**src/rtl/decode_stage_if.sv**
```systemverilog
// Decode stage port bundle: fetch handshake, register-file read/writeback taps,
// and the operand bundle handshake toward execute.
interface decode_stage_if;
  logic        in_valid;
  logic        in_ready;
  logic [15:0] in_instr;
  logic [2:0]  rf_rs;
  logic [2:0]  rf_rt;
  logic [7:0]  rf_rs_data;
  logic [7:0]  rf_rt_data;
  logic        wb_valid;
  logic [2:0]  wb_rd;
  logic        out_valid;
  logic        out_ready;
  logic [3:0]  out_op;
  logic [2:0]  out_rd;
  logic        out_is_imm;
  logic [7:0]  out_imm;
  logic [7:0]  out_a;
  logic [7:0]  out_b;

  // Environment side: fetch, register file, writeback and execute.
  modport master (
    output in_valid, in_instr, rf_rs_data, rf_rt_data, wb_valid, wb_rd, out_ready,
    input  in_ready, rf_rs, rf_rt, out_valid, out_op, out_rd, out_is_imm, out_imm,
           out_a, out_b
  );

  // Decode stage side.
  modport slave (
    input  in_valid, in_instr, rf_rs_data, rf_rt_data, wb_valid, wb_rd, out_ready,
    output in_ready, rf_rs, rf_rt, out_valid, out_op, out_rd, out_is_imm, out_imm,
           out_a, out_b
  );
endinterface

```
**src/rtl/decode_stage.sv**
```systemverilog
// Decode stage: holds one instruction, reads the register file with a pending-write
// scoreboard guarding RAW hazards, and presents a registered operand bundle.
module decode_stage (
  input  logic           clk,
  input  logic           reset,
  decode_stage_if.slave  bus
);

  typedef enum logic [1:0] {StIdle, StRead, StData, StHold} state_e;

  state_e      state_q, state_d;
  logic [15:0] instr_q, instr_d;
  logic [7:0]  busy_q, busy_d;

  logic        out_valid_q;
  logic [3:0]  out_op_q;
  logic [2:0]  out_rd_q;
  logic        out_is_imm_q;
  logic [7:0]  out_imm_q;
  logic [7:0]  out_a_q;
  logic [7:0]  out_b_q;

  logic [3:0]  op;
  logic        is_imm;
  logic        is_nop;
  logic [2:0]  rs, rt, rd;
  logic [7:0]  imm;
  logic        in_ready;
  logic        accept;
  logic        issue;
  logic        stall;

  // Field decode of the held instruction.
  always_comb begin
    op     = instr_q[15:12];
    is_imm = op[3];
    is_nop = (op == 4'h0);
    rd     = (is_nop || op == 4'h6) ? 3'd0 : instr_q[11:9];
    rs     = is_nop ? 3'd0 : (is_imm ? instr_q[11:9] : instr_q[8:6]);
    rt     = (is_nop || is_imm) ? 3'd0 : instr_q[5:3];
    imm    = is_imm ? instr_q[7:0] : 8'h00;
  end

  assign in_ready = !reset && ((state_q == StIdle) || (state_q == StHold && bus.out_ready));
  assign accept   = bus.in_valid && in_ready;
  assign issue    = (state_q == StHold) && bus.out_ready;
  // The register file drops reads on write cycles, so any writeback stalls too.
  assign stall    = bus.wb_valid || busy_q[rs] || busy_q[rt];

  always_comb begin
    state_d = state_q;
    instr_d = instr_q;
    unique case (state_q)
      StIdle: begin
        if (accept) begin
          instr_d = bus.in_instr;
          state_d = StRead;
        end
      end
      StRead: begin
        if (!stall) state_d = StData;
      end
      StData: state_d = StHold;
      StHold: begin
        if (bus.out_ready) begin
          if (accept) begin
            instr_d = bus.in_instr;
            state_d = StRead;
          end else begin
            state_d = StIdle;
          end
        end
      end
      default: state_d = StIdle;
    endcase
  end

  // Set on issue overrides a same-edge writeback clear.
  always_comb begin
    busy_d = busy_q;
    if (bus.wb_valid) busy_d[bus.wb_rd] = 1'b0;
    if (issue && out_rd_q != 3'd0) busy_d[out_rd_q] = 1'b1;
    busy_d[0] = 1'b0;
  end

  always_ff @(posedge clk) begin
    if (reset) begin
      state_q      <= StIdle;
      instr_q      <= 16'h0000;
      busy_q       <= 8'h00;
      out_valid_q  <= 1'b0;
      out_op_q     <= 4'h0;
      out_rd_q     <= 3'd0;
      out_is_imm_q <= 1'b0;
      out_imm_q    <= 8'h00;
      out_a_q      <= 8'h00;
      out_b_q      <= 8'h00;
    end else begin
      state_q <= state_d;
      instr_q <= instr_d;
      busy_q  <= busy_d;
      if (state_q == StData) begin
        out_valid_q  <= 1'b1;
        out_op_q     <= op;
        out_rd_q     <= rd;
        out_is_imm_q <= is_imm;
        out_imm_q    <= imm;
        out_a_q      <= (rs == 3'd0) ? 8'h00 : bus.rf_rs_data;
        out_b_q      <= (rt == 3'd0) ? 8'h00 : bus.rf_rt_data;
      end else if (issue) begin
        out_valid_q <= 1'b0;
      end
    end
  end

  assign bus.in_ready   = in_ready;
  assign bus.rf_rs      = rs;
  assign bus.rf_rt      = rt;
  assign bus.out_valid  = out_valid_q;
  assign bus.out_op     = out_op_q;
  assign bus.out_rd     = out_rd_q;
  assign bus.out_is_imm = out_is_imm_q;
  assign bus.out_imm    = out_imm_q;
  assign bus.out_a      = out_a_q;
  assign bus.out_b      = out_b_q;

endmodule

```
**src/flat_wrapper.sv**
```systemverilog
// flat-port wrapper written by rule: the top's interface ports become plain ports
module decode_stage_flat 
  (clk, reset, bus_in_valid, bus_in_instr, bus_rf_rs_data, bus_rf_rt_data, bus_wb_valid, bus_wb_rd, bus_out_ready, bus_in_ready, bus_rf_rs, bus_rf_rt, bus_out_valid, bus_out_op, bus_out_rd, bus_out_is_imm, bus_out_imm, bus_out_a, bus_out_b);
  decode_stage_if bus_i ();
  input  logic clk;
  input  logic reset;
  input wire logic [$bits(bus_i.in_valid)-1:0] bus_in_valid;
  input wire logic [$bits(bus_i.in_instr)-1:0] bus_in_instr;
  input wire logic [$bits(bus_i.rf_rs_data)-1:0] bus_rf_rs_data;
  input wire logic [$bits(bus_i.rf_rt_data)-1:0] bus_rf_rt_data;
  input wire logic [$bits(bus_i.wb_valid)-1:0] bus_wb_valid;
  input wire logic [$bits(bus_i.wb_rd)-1:0] bus_wb_rd;
  input wire logic [$bits(bus_i.out_ready)-1:0] bus_out_ready;
  output wire logic [$bits(bus_i.in_ready)-1:0] bus_in_ready;
  output wire logic [$bits(bus_i.rf_rs)-1:0] bus_rf_rs;
  output wire logic [$bits(bus_i.rf_rt)-1:0] bus_rf_rt;
  output wire logic [$bits(bus_i.out_valid)-1:0] bus_out_valid;
  output wire logic [$bits(bus_i.out_op)-1:0] bus_out_op;
  output wire logic [$bits(bus_i.out_rd)-1:0] bus_out_rd;
  output wire logic [$bits(bus_i.out_is_imm)-1:0] bus_out_is_imm;
  output wire logic [$bits(bus_i.out_imm)-1:0] bus_out_imm;
  output wire logic [$bits(bus_i.out_a)-1:0] bus_out_a;
  output wire logic [$bits(bus_i.out_b)-1:0] bus_out_b;
  assign bus_i.in_valid = bus_in_valid;
  assign bus_i.in_instr = bus_in_instr;
  assign bus_i.rf_rs_data = bus_rf_rs_data;
  assign bus_i.rf_rt_data = bus_rf_rt_data;
  assign bus_i.wb_valid = bus_wb_valid;
  assign bus_i.wb_rd = bus_wb_rd;
  assign bus_i.out_ready = bus_out_ready;
  assign bus_in_ready = bus_i.in_ready;
  assign bus_rf_rs = bus_i.rf_rs;
  assign bus_rf_rt = bus_i.rf_rt;
  assign bus_out_valid = bus_i.out_valid;
  assign bus_out_op = bus_i.out_op;
  assign bus_out_rd = bus_i.out_rd;
  assign bus_out_is_imm = bus_i.out_is_imm;
  assign bus_out_imm = bus_i.out_imm;
  assign bus_out_a = bus_i.out_a;
  assign bus_out_b = bus_i.out_b;
  decode_stage u_core (.clk(clk), .reset(reset), .bus(bus_i));
endmodule
```
**config.mk**
```make
export PLATFORM = ihp-sg13g2
export DESIGN_NAME = decode_stage_flat
export DESIGN_NICKNAME = d
export VERILOG_FILES = /design/src/rtl/decode_stage_if.sv /design/src/rtl/decode_stage.sv /design/src/flat_wrapper.sv
export SDC_FILE = /design/constraint.sdc
export NUM_CORES = 1
export LEC_CHECK = 0
export BUFFER_PORTS_ARGS = -buffer_cell sg13g2_buf_2
export CORE_MARGIN = 22
export CORE_UTILIZATION = 55
export CTS_CLUSTER_SIZE = 5
export DETAILED_ROUTE_END_ITERATION = 7
export GPL_TIMING_DRIVEN = 0
export PLACE_DENSITY = 0.93
export SLEW_MARGIN = 5
export SYNTH_ARGS = -nofsm -noshare
export SYNTH_HDL_FRONTEND = slang
export SYNTH_SLANG_ARGS = --single-unit
```
**constraint.sdc**
```tcl
create_clock -name clk -period 3 [get_ports clk]
set_input_delay 0.3 -clock clk [delete_from_list [all_inputs] [get_ports clk]]
set_output_delay 0.3 -clock clk [all_outputs]
set_load 0.05 [all_outputs]
```
## Word-level counts from Yosys, hierarchy flattened

Cells that the tools add are included.

| storage, ports and cells | value |
|---|---|
| flip-flop bits (word level) | 59 |
| bits in latches | 0 |
| RAM bits | 0 |
| ROM bits | 0 |
| input port bits | 40 |
| output and inout bits | 40 |
| memories kept | 0 |

| cells by class | value |
|---|---|
| $add $sub $neg | 0 |
| multiply operators | 0 |
| divide/modulo/power cells | 0 |
| $lt $le $gt $ge | 6 |
| eq/ne operators | 7 |
| shifts and indexed selects | 0 |
| multiplexer cells | 27 |
| bitwise logic cells | 3 |
| reductions and logical operators | 21 |

Operators by type and width:

| cell | number |
|---|---|
| two-way mux 8 bit | 5 |
| two-way mux 16 bit | 2 |
| one-hot mux 16 bit (2 select lines) | 1 |
| < comparator 3 x 4 -> 1 bit (second input constant) | 4 |
| two-way mux 3 bit | 4 |
| AND 8 bit | 1 |
| inverter 8 bit | 1 |
| bitwise OR 8 bit | 1 |
| one-hot mux 2 bit (4 select lines) | 1 |
| two-way mux 1 bit | 7 |
| binary-select mux 1 bit (select 3 bit) | 2 |
| demux 1 bit (select 3 bit) | 2 |
| >= comparator 3 x 1 -> 1 bit (second input constant) | 2 |
| logical AND 1 bit | 6 |
| zero test 3 bit | 2 |
| two-way mux 2 bit | 3 |
| logical OR 1 bit | 5 |
| equality test 2 bit (second input constant) | 2 |
| equality test 4 x 3 -> 1 bit (second input constant) | 1 |
| zero test 4 bit | 1 |
| inequality test 2 bit (second input constant) | 2 |
| nonzero test 2 bit | 2 |
| AND reduction 3 bit | 1 |
| nonzero test 3 bit | 1 |
| 5 further kinds | 5 |

## Depth between registers and ports, before layout

Gate-level depths: netlist of the first run.

| logic depth | value |
|---|---|
| depth after elaboration | 9 |
| gate-level depth with buffers | 7 |
| mapped depth without buffers | 6 |

## Worst setup path after synthesis of the first run

No wires, ideal clock.

| timing path | value |
|---|---|
| kind | input-to-reg |
| start | in bus_out_ready |
| end | reg u_core.instr_q[6] |
| setup time | 118 ps |
| data arrival time | 1,417 ps |
| data required time | 2,882 ps |
| path slack | 1,465 ps |
| stages | 6 |
| cells stage by stage | nand3_1 o21ai_1 nor2b_1 nand2_2 buf_4 mux2_1 |

| between the ends | value |
|---|---|
| word-level cells in the longest chain between the ends | 7 |

Ends and longest elaborated chain:

| element | line | source |
|---|---|---|
| start, declared | flat_wrapper.sv:13 | `input wire logic [$bits(bus_i.out_ready)-1:0] bus_out_ready;` |
| logical AND 1 bit * | decode_stage.sv:44 | `assign in_ready = !reset && ((state_q == StIdle) \|\| (state_q == StHold && bus.out_ready));` |
| logical OR 1 bit * | decode_stage.sv:44 |  |
| logical AND 1 bit * | decode_stage.sv:44 |  |
| via bus_in_ready | flat_wrapper.sv:14 | `output wire logic [$bits(bus_i.in_ready)-1:0] bus_in_ready;` |
| logical AND 1 bit * | decode_stage.sv:45 | `assign accept = bus.in_valid && in_ready;` |
| two-way mux 16 bit * | - |  |
| two-way mux 16 bit | - |  |
| one-hot mux 16 bit (2 select lines) * | - |  |
| end signal, assigned | decode_stage.sv:100 | `instr_q <= instr_d;` |
| end, declared | decode_stage.sv:12 | `logic [15:0] instr_q, instr_d;` |

Mark *: on every way through the listed nets, which the timed path passes. The rest lies on a longest branch. The select of a mux whose other input is x is not followed.
A chain may end at the register's enable or synchronous reset.

## Final worst setup path of the first run

| timing path | value |
|---|---|
| start | reg u_core.instr_q[15] |
| end | out bus_rf_rt[0] |

| between the ends | value |
|---|---|
| word-level cells in the longest chain between the ends | 3 |

Ends and longest elaborated chain:

| element | line | source |
|---|---|---|
| zero test 4 bit | decode_stage.sv:37 | `is_nop = (op == 4'h0);` |
| logical OR 1 bit * | decode_stage.sv:40 | `rt = (is_nop \|\| is_imm) ? 3'd0 : instr_q[5:3];` |
| two-way mux 3 bit * | decode_stage.sv:40 |  |
| end, declared | flat_wrapper.sv:16 | `output wire logic [$bits(bus_i.rf_rt)-1:0] bus_rf_rt;` |

Mark *: on every way between the ends. The rest lies on a longest branch, timed or not.

==> results of run 1 <==
state kept, by name (all words and copies together) (netlist names):
| signal | flops |
|---|---|
| u_core.instr_q | 16 |
| u_core.bus.out_a | 8 |
| u_core.bus.out_b | 8 |
| u_core.bus.out_imm | 8 |
| u_core.busy_q | 7 |
| u_core.bus.out_op | 4 |
| u_core.bus.out_rd | 3 |
| u_core.state_q | 2 |
| u_core.bus.out_valid | 1 |
per-layer routing:
| metal | routed length, um | vias up | part of all wire |
|---|---|---|---|
| Metal5 | 19 | - | 0.0016 |
| Metal4 | 678 | 3 | 0.058 |
| Metal3 | 4470 | 128 | 0.38 |
| Metal2 | 6440 | 1108 | 0.55 |
| Metal1 | - | 1263 | - |
worst min path at each step:
| stage | depth (start not counted) | slack, ps | to |
|---|---|---|---|
| after floorplan | 2 | 290 | u_core.bus.out_imm[0] |
| after global placement | 2 | 280 | u_core.bus.out_imm[6] |
| after detailed placement | 2 | 290 | u_core.bus.out_imm[5] |
| after CTS | 3 | 140 | u_core.bus.out_b[7] |
| after global routing | 2 | 140 | u_core.instr_q[13] |
| final | 3 | 150 | u_core.bus.out_b[7] |
worst min-delay path, cell delays in order:
cell and delay [ps]:
buf_2 60, a22oi_1 60, nor2_1 30
cell type report:
cell class                      instances  share of cell area
Sequential cell                        57               0.425
Clock inverter                          7             0.00580
Buffer                                 15              0.0235
Timing Repair Buffer                   91               0.122
Multi-Input combinational cell        190               0.296
Clock buffer                           17              0.0597
Tie cell                               57              0.0630
Inverter                                6             0.00497
synthesized netlist by cell type (all sizes together), types with 3 or more instances:
cell type,n,area (um2)
nor3,3,34.5
nand2b,8,72.6
buf,15,154
nor2b,23,212
o21ai,10,90.7
nand2,27,200
and2,4,36.3
dfrbpq,57,2790
a21oi,22,205
a22oi,21,228
nor2,29,210
inv,6,32.7
nor4,4,65.3
a221oi,3,43.5
mux2,19,345
nand3,11,99.8
cell families after synthesis:
| group | after synthesis | synth area share |
|---|---|---|
| AOI/OAI and AO/OA | 56 | 0.115 |
| buffers and inverters | 21 | 0.0379 |
| muxes | 20 | 0.0777 |
| DFF | 57 | 0.567 |
| and+or+nand+nor | 113 | 0.198 |
| xor gates and xnor gates | 1 | 0.00294 |
| other | 1 | 0.00147 |
report_power, final:
part,switching [W],internal [W],total [W]
sequential,0.0000195,0.00106,0.00108
combinational,0.0000940,0.0000709,0.000165
clock,0.000222,0.000408,0.000630
total,0.000336,0.00154,0.00188
stage by stage:
stage,hold WS (ps),instance area (um2),util,instances,worst slack (ps)
final,150,6570,0.766,440,1200
after global placement,282,6040,0.705,403,1660
after global routing,136,6570,0.766,440,1080
after detailed placement,286,6140,0.716,416,1410
after CTS,139,6570,0.766,440,1190
after floorplan,286,5340,-,325,1470
==> results.cfg, run 1 <==
[worst_setup_path]
slowest_stage = dfrbpq_1
crit_path_start_kind = flop
crit_path_start = u_core.instr_q[15]
worst-setup-path-type = flop to primary output
regToRegEndpoint = u_core.instr_q[11]
r2r_slack_ps = 1440
crit_path_frequent_cell = buf_1
cp.arrival_ps = 1500
worst_setup_path_end_kind = primary output
max_stage_delay_ps = 230
path_buf_inv = 5
reg2reg_from = u_core.state_q[1]
crit_path_cell_trace = buf_16, buf_1, buf_1, buf_1, nor2_1, and2_1, buf_2
endpoint = bus_rf_rt[0]
rr_worst_depth = 7
cp_data_required_time_ps = 2700
crit_family = buffers and inverters
critical_path.max_fanout = 8
cp.depth = 7

[cells_and_area]
final_layout_size_suffix_gt1_frac = 0.234
multiInputGateArea_um2 = 1940
n_antenna_cell = 0
layout_common_cells = 78 x buf_2, 57 x dfrbpq_1, 57 x tiehi
nNetsFinal = 475
layout-area-overhead-vs-synth_pct = 33.2
mostFrequentLayoutCell = buf_2
fillers = 355
seq_area_um2 = 2790

[global_route]
grt_pass1_wl_um = 17700
busiest_layer = Metal2
grt_use_metal3 = 0.117
grt_pass1_vias = 2520
grt_overflow = 0
antenna_found_initial = 0
grt_max_degree = 17
grt_use_total = 0.0867
grt_util_metal4 = 0.00121
use_metal2 = 0.245

[clock_network]
cts_max_level = 4
ctsResizeCount = 0
hold_buffers = 0
clk_latency_ps = 330
clkTransAtPathRegs_ps = 30
cts_buffer_depth = 2
clock-sinks = 57
cts_tree = built
numCtsBuffers = 17
root_buffer = buf_4
cts_setup_buffers = 0

[detailed_routing]
num_vias = 2502
detail-route-antenna-nets = 0
wl_um = 11600
drc = 0
dr.pass1.iters = 4
via_per_inst = 5.69
drt_iter0_drc = 197
avgRoutedWirePerCell_um = 26.4

[sta]
period_share = 0.600
fmax_mhz = 555
tns_ps = 0
rsz0062_at_grt = false
setup_violations = 0
slew-limit-headroom = 0.839
period_needed_ps = 1800
fin_worst_skew_ps = 2.53
drv_fanout = 1
slew_viol_final = 0
tightest_slew_ps = 404
hold_viol_final = 0

[status]
violations = fanout limit
outcome = finished with violations

[floorplan]
core_um2 = 8580
die_h_um = 139
initial_core_util = 0.575
taps = 0
placementRows = 24
num_io_pins = 80
die_w_um = 139
die_area_um2 = 19200

[power]
power_density_nw_per_um2 = 286
p_leak_nw = 171
fin_total_pwr_w = 0.00188
ir_drop_uv = 2980

[flow_run]
maxCapViolCount = 0

[yosys]
ys_types = 30
netlist_instances = 269
synth_top_flop_cell = dfrbpq_1
avgSynthCellArea_um2 = 18.3
yosys_warnings = 1
yosysSeqAreaShare = 0.567
syn_area_um2 = 4930
synth-seq-cells = 57

[placement]
port_buffers = 78
dp_hpwl_um = 9110
globalplace.congestion = 0.512

[hold_path]
hold_path.class = input port to flop
holdCritStartpoint = bus_rf_rt_data[7]
No activity file was read; power rests on OpenSTA's default activity.
==> run 2, diff against run 1 <==
--- a/config.mk
+++ b/config.mk
@@ -7,11 +7,11 @@
 export LEC_CHECK = 0
 export BUFFER_PORTS_ARGS = -buffer_cell sg13g2_buf_2
 export CORE_MARGIN = 22
-export CORE_UTILIZATION = 55
+export CORE_UTILIZATION = 53
 export CTS_CLUSTER_SIZE = 5
 export DETAILED_ROUTE_END_ITERATION = 7
 export GPL_TIMING_DRIVEN = 0
-export PLACE_DENSITY = 0.93
+export PLACE_DENSITY = 0.91
 export SLEW_MARGIN = 5
 export SYNTH_ARGS = -nofsm -noshare
 export SYNTH_HDL_FRONTEND = slang
==> constraint.sdc (replaced) <==
create_clock -name clk -period 1.7 [get_ports clk]
set_input_delay 0.17 -clock clk [delete_from_list [all_inputs] [get_ports clk]]
set_output_delay 0.17 -clock clk [all_outputs]
set_load 0.05 [all_outputs]
==> results.cfg, run 2 (synthesis results as in run 1) <==
[status]
outcome = finished with violations
violations = fanout limit

[sta]
drv_fanout = 1
tns_ps = 0
slew-limit-headroom = 0.835
rsz0062_at_grt = false
period_share = 0.907
hold_viol_final = 0
setup_ws_ps = 158
setup_violations = 0
tightest_slew_ps = 413
slew_viol_final = 0
fin_worst_skew_ps = 10.5
period_needed_ps = 1540
fmax_mhz = 648

[worst_setup_path]
cp_data_required_time_ps = 1530
worst-setup-path-type = flop to primary output
worst_setup_path_end_kind = primary output
critical_path.max_fanout = 8
crit_path_start_kind = flop
cp.arrival_ps = 1370
rr_worst_depth = 8

[placement]
dp_hpwl_um = 8710
port_buffers = 78
globalplace.congestion = 0.518
place_ws_ps = 220

[power]
ir_drop_uv = 4280
p_int_w = 0.00274
p_sw_frac = 0.175
p_switching_w = 0.000583
comb_power_share = 0.093
p_seq_frac = 0.575
p_leak_nw = 188
power_density_nw_per_um2 = 487
clockPowerShare = 0.333

[detailed_routing]
detail-route-antenna-nets = 0
via_per_inst = 5.34
wl_metal4_um = 344
drc = 0
dr.pass1.iters = 4
num_vias = 2431
wl_metal2_um = 6080
wl_um = 11100
dr_wl_metal3_um = 4660
drt_iter0_drc = 192
avgRoutedWirePerCell_um = 24.3

[clock_network]
clk_latency_ps = 330
cts_tree = built
clock-sinks = 57
cts_max_level = 4
numCtsBuffers = 17
clkTransAtPathRegs_ps = 30
cts_setup_buffers = 0
root_buffer = buf_4
cts_buffer_depth = 2

[global_route]
grt_max_degree = 17
antenna_found_initial = 0
grt_util_metal4 = 0
busiest_layer = Metal2
grt_pass1_vias = 2438
grt_pass1_wl_um = 16400
grt_overflow = 0
grt_use_total = 0.0777
grt_use_metal3 = 0.118
use_metal2 = 0.204

[flow_run]
maxCapViolCount = 0

[floorplan]
initial_core_util = 0.543
die_w_um = 140
placementRows = 25
core_um2 = 9070
die_h_um = 140
taps = 0
num_io_pins = 80
die_area_um2 = 19700

[hold_path]
min_path_cells = 3
hold_path.class = input port to flop

[cells_and_area]
layout-area-overhead-vs-synth_pct = 38.3
mostFrequentLayoutCell = buf_2
nNetsFinal = 490
layout_common_cells = 80 x buf_2, 57 x dfrbpq_1, 57 x tiehi
final_layout_size_suffix_gt1_frac = 0.231
max_flop_register = u_core.instr_q
n_antenna_cell = 0
largest_register_ff_count = 16
## run 2: cell count changes in the layout (fill, tap and decap cells not counted), sizes merged
cell and delta:
dlygate4sd3 +15
## run 2: routing by layer
metal	vias to the layer above	share of wire
Metal1	1290	-
Metal2	1082	0.55
Metal3	59	0.42
Metal4	0	0.031
Metal5	-	0
## run 2: path summary, 6_finish.rpt
kind              slack [ps]             startpoint                     to
setup / recovery         160     u_core.instr_q[15]           bus_rf_rt[1]
hold / removal            30      bus_rf_rt_data[1]    u_core.bus.out_b[1]
setup reg to reg         220     u_core.instr_q[15]    u_core.bus.out_a[2]
hold reg to reg          290  u_core.bus.out_imm[5]  u_core.bus.out_imm[5]
## run 2: critical path, stage by stage, from the launching register on
cell	delay, ps
dfrbpq_1	220
buf_16	100
buf_2	120
buf_1	110
buf_2	120
nor2_1	110
and2_1	120
buf_2	150
## run 2: repair_timing
item	in CTS	in global routing
resized for setup	0	2
setup endpoints to repair	0	3
hold endpoints to repair	0	15
hold buffers	0	15
## run 2: per-stage QoR
step / instances / util / hold slack (ps) / area, um2 / total power [W]
floorplan: 325 / - / 284 / 5340 / 0.00211
global placement: 403 / 0.666 / 282 / 6040 / 0.00218
detailed placement: 416 / 0.677 / 285 / 6140 / 0.00221
CTS: 440 / 0.724 / 8.90 / 6570 / 0.00331
global route: 455 / 0.751 / 1.47 / 6820 / 0.00343
finish: 455 / 0.751 / 31.4 / 6820 / 0.00332
## run 2: layout make-up
type	count	area [um2]
multi-input cells	190	1940
plain buffers	15	154
fillers	392	2260
repair buffers	106	1050
clock inverters	7	38.1
inverters	6	32.7
flip-flops and latches	57	2790
clock buffers	17	392
tie cells	57	414
## run 2: power by group through the flow
stage	sequential (W)	combinational [W]	clock, W
floorplan	0.00193	0.000178	0
global placement	0.00192	0.000262	0
detailed placement	0.00193	0.000280	0
CTS	0.00191	0.000281	0.00112
global route	0.00191	0.000332	0.00118
finish	0.00191	0.000307	0.00110
==> run 3, diff against run 2 <==
--- a/config.mk
+++ b/config.mk
@@ -12,6 +12,8 @@
 export DETAILED_ROUTE_END_ITERATION = 7
 export GPL_TIMING_DRIVEN = 0
 export PLACE_DENSITY = 0.91
+export RECOVER_POWER = 50
+export SETUP_SLACK_MARGIN = 0.4
 export SLEW_MARGIN = 5
 export SYNTH_ARGS = -nofsm -noshare
 export SYNTH_HDL_FRONTEND = slang
==> results.cfg, run 3 (synthesis results as in run 1) <==
[status]
outcome = finished with violations
violations = fanout limit

[power]
p_sw_frac = 0.182
ir_drop_uv = 2770
comb_power_share = 0.101
power_density_nw_per_um2 = 495
p_switching_w = 0.000627
clockPowerShare = 0.344
fin_total_pwr_w = 0.00344
p_seq_frac = 0.555
p_leak_nw = 182
p_int_w = 0.00282

[detailed_routing]
drc = 0
detail-route-antenna-nets = 0
avgRoutedWirePerCell_um = 25.9
dr.pass1.iters = 4
wl_um = 12100
drt_iter0_drc = 177
num_vias = 2579
via_per_inst = 5.51

[sta]
period_share = 0.811
rsz0062_at_grt = true
fmax_mhz = 725
fin_hold_ws_ps = 19.7
slew_viol_final = 0
slew-limit-headroom = 0.896
tns_ps = 0
setup_violations = 0
drv_fanout = 1
tightest_slew_ps = 261
fin_worst_skew_ps = 4.10
hold_viol_final = 0
period_needed_ps = 1380

[clock_network]
cts_max_level = 4
root_buffer = buf_4
cts_tree = built
numCtsBuffers = 17
clk_latency_ps = 330
clock-sinks = 57
clkTransAtPathRegs_ps = 30
cts_buffer_depth = 2

[global_route]
grt_pass1_vias = 2586
grt_pass1_wl_um = 17500
antenna_found_initial = 0
grt_overflow = 0
grt_max_degree = 17
grt_use_total = 0.0824

[floorplan]
taps = 0
die_w_um = 140
placementRows = 25
initial_core_util = 0.543
core_um2 = 9070
num_io_pins = 80
die_area_um2 = 19700
die_h_um = 140

[cells_and_area]
mostFrequentLayoutCell = buf_1
nNetsFinal = 495
final_layout_size_suffix_gt1_frac = 0.177
layout_common_cells = 78 x buf_1, 57 x tiehi, 55 x dfrbpq_1
n_antenna_cell = 0
design_area_um2 = 6950
largest_register_ff_count = 16
layout-area-overhead-vs-synth_pct = 41.0
fillers = 385
max_flop_register = u_core.instr_q
final_core_util = 0.766

[worst_setup_path]
cp_data_required_time_ps = 1910
crit_path_start_kind = flop
critical_path.max_fanout = 8
endpoint = u_core.instr_q[14]
r2r_slack_ps = 320
worst_setup_path_end_kind = flop
cp.arrival_ps = 1590
worst-setup-path-type = flop to flop
crit_path_start = u_core.state_q[1]
regToRegEndpoint = u_core.instr_q[14]
reg2reg_from = u_core.state_q[1]
rr_worst_depth = 8

[placement]
globalplace.congestion = 0.513
dp_hpwl_um = 8930
place_area_um2 = 6140
port_buffers = 78

[flow_run]
maxCapViolCount = 0

[hold_path]
hold_path.class = input port to flop
-- run 3: cell count changes in the layout (fill, tap and decap cells not counted), moves of 2 or more --
cell	delta
dfrbpq_1	-2
dfrbpq_2	+2
buf_8	+7
dlygate4sd3_1	-13
buf_1	+54
buf_16	+2
buf_2	-39
buf_4	+2
-- run 3: worst max-delay path, stage by stage (launching register included) --
cell      delay, ps
dfrbpq_1        270
nand3_1         160
o21ai_1          80
nor2b_1         190
buf_1           120
nand2_2          60
buf_4            90
buf_2           130
mux2_1          150
-- run 3: how the worst min path moves through the flow --
| stage | cells past startpoint | slack, ps | startpoint | endpoint |
|---|---|---|---|---|
| after floorplan | 2 | 280 | bus_rf_rt_data[0] | u_core.bus.out_b[0] |
| after global placement | 2 | 280 | u_core.bus.out_imm[6] | u_core.bus.out_imm[6] |
| after detailed placement | 2 | 290 | u_core.bus.out_imm[5] | u_core.bus.out_imm[5] |
| after CTS | 3 | 10 | bus_rf_rt_data[0] | u_core.bus.out_b[0] |
| after global routing | 2 | 0.9 | bus_in_instr[10] | u_core.instr_q[10] |
| final | 3 | 20 | bus_rf_rt_data[0] | u_core.bus.out_b[0] |
-- run 3: timing repair --
item                                    CTS  global route
endpoints found under the setup margin   25            25
endpoints found under the hold margin     0             2
setup buffers                            11             7
resized for setup                        21             9
hold buffers                              0             2
pin swaps                                 7             5
-- run 3: metrics by stage --
step / std cells / worst slack [ps]
finish: 468 / 321
global placement: 403 / 499
detailed placement: 416 / 292
CTS: 459 / 389
global route: 468 / 237
floorplan: 325 / 232
-- run 3: layout make-up --
cell class	count	area, um2	area share
Clock buffer	25	450	0.0647
Buffer	15	171	0.0245
Multi-Input combinational cell	190	1960	0.283
Tie cell	57	414	0.0595
Clock inverter	7	38.1	0.00548
Timing Repair Buffer	111	1090	0.156
Inverter	6	32.7	0.00470
Sequential cell	57	2800	0.402
-- run 3: power by group through the flow --
stage | clock [W] | combinational [W] | sequential [W]
after floorplan | 0 | 0.000179 | 0.00193
after global routing | 0.00126 | 0.000373 | 0.00191
after global placement | 0 | 0.000263 | 0.00192
final | 0.00118 | 0.000349 | 0.00191
after detailed placement | 0 | 0.000283 | 0.00192
after CTS | 0.00120 | 0.000321 | 0.00191
-- run 3: per-layer routing --
layer | up-vias | routed length, um | track usage
Metal4 | 2 | 639 | 0
Metal2 | 1141 | 6780 | 0.231
Metal3 | 124 | 4660 | 0.114
Metal1 | 1312 | - | -
Metal5 | - | 27 | 0
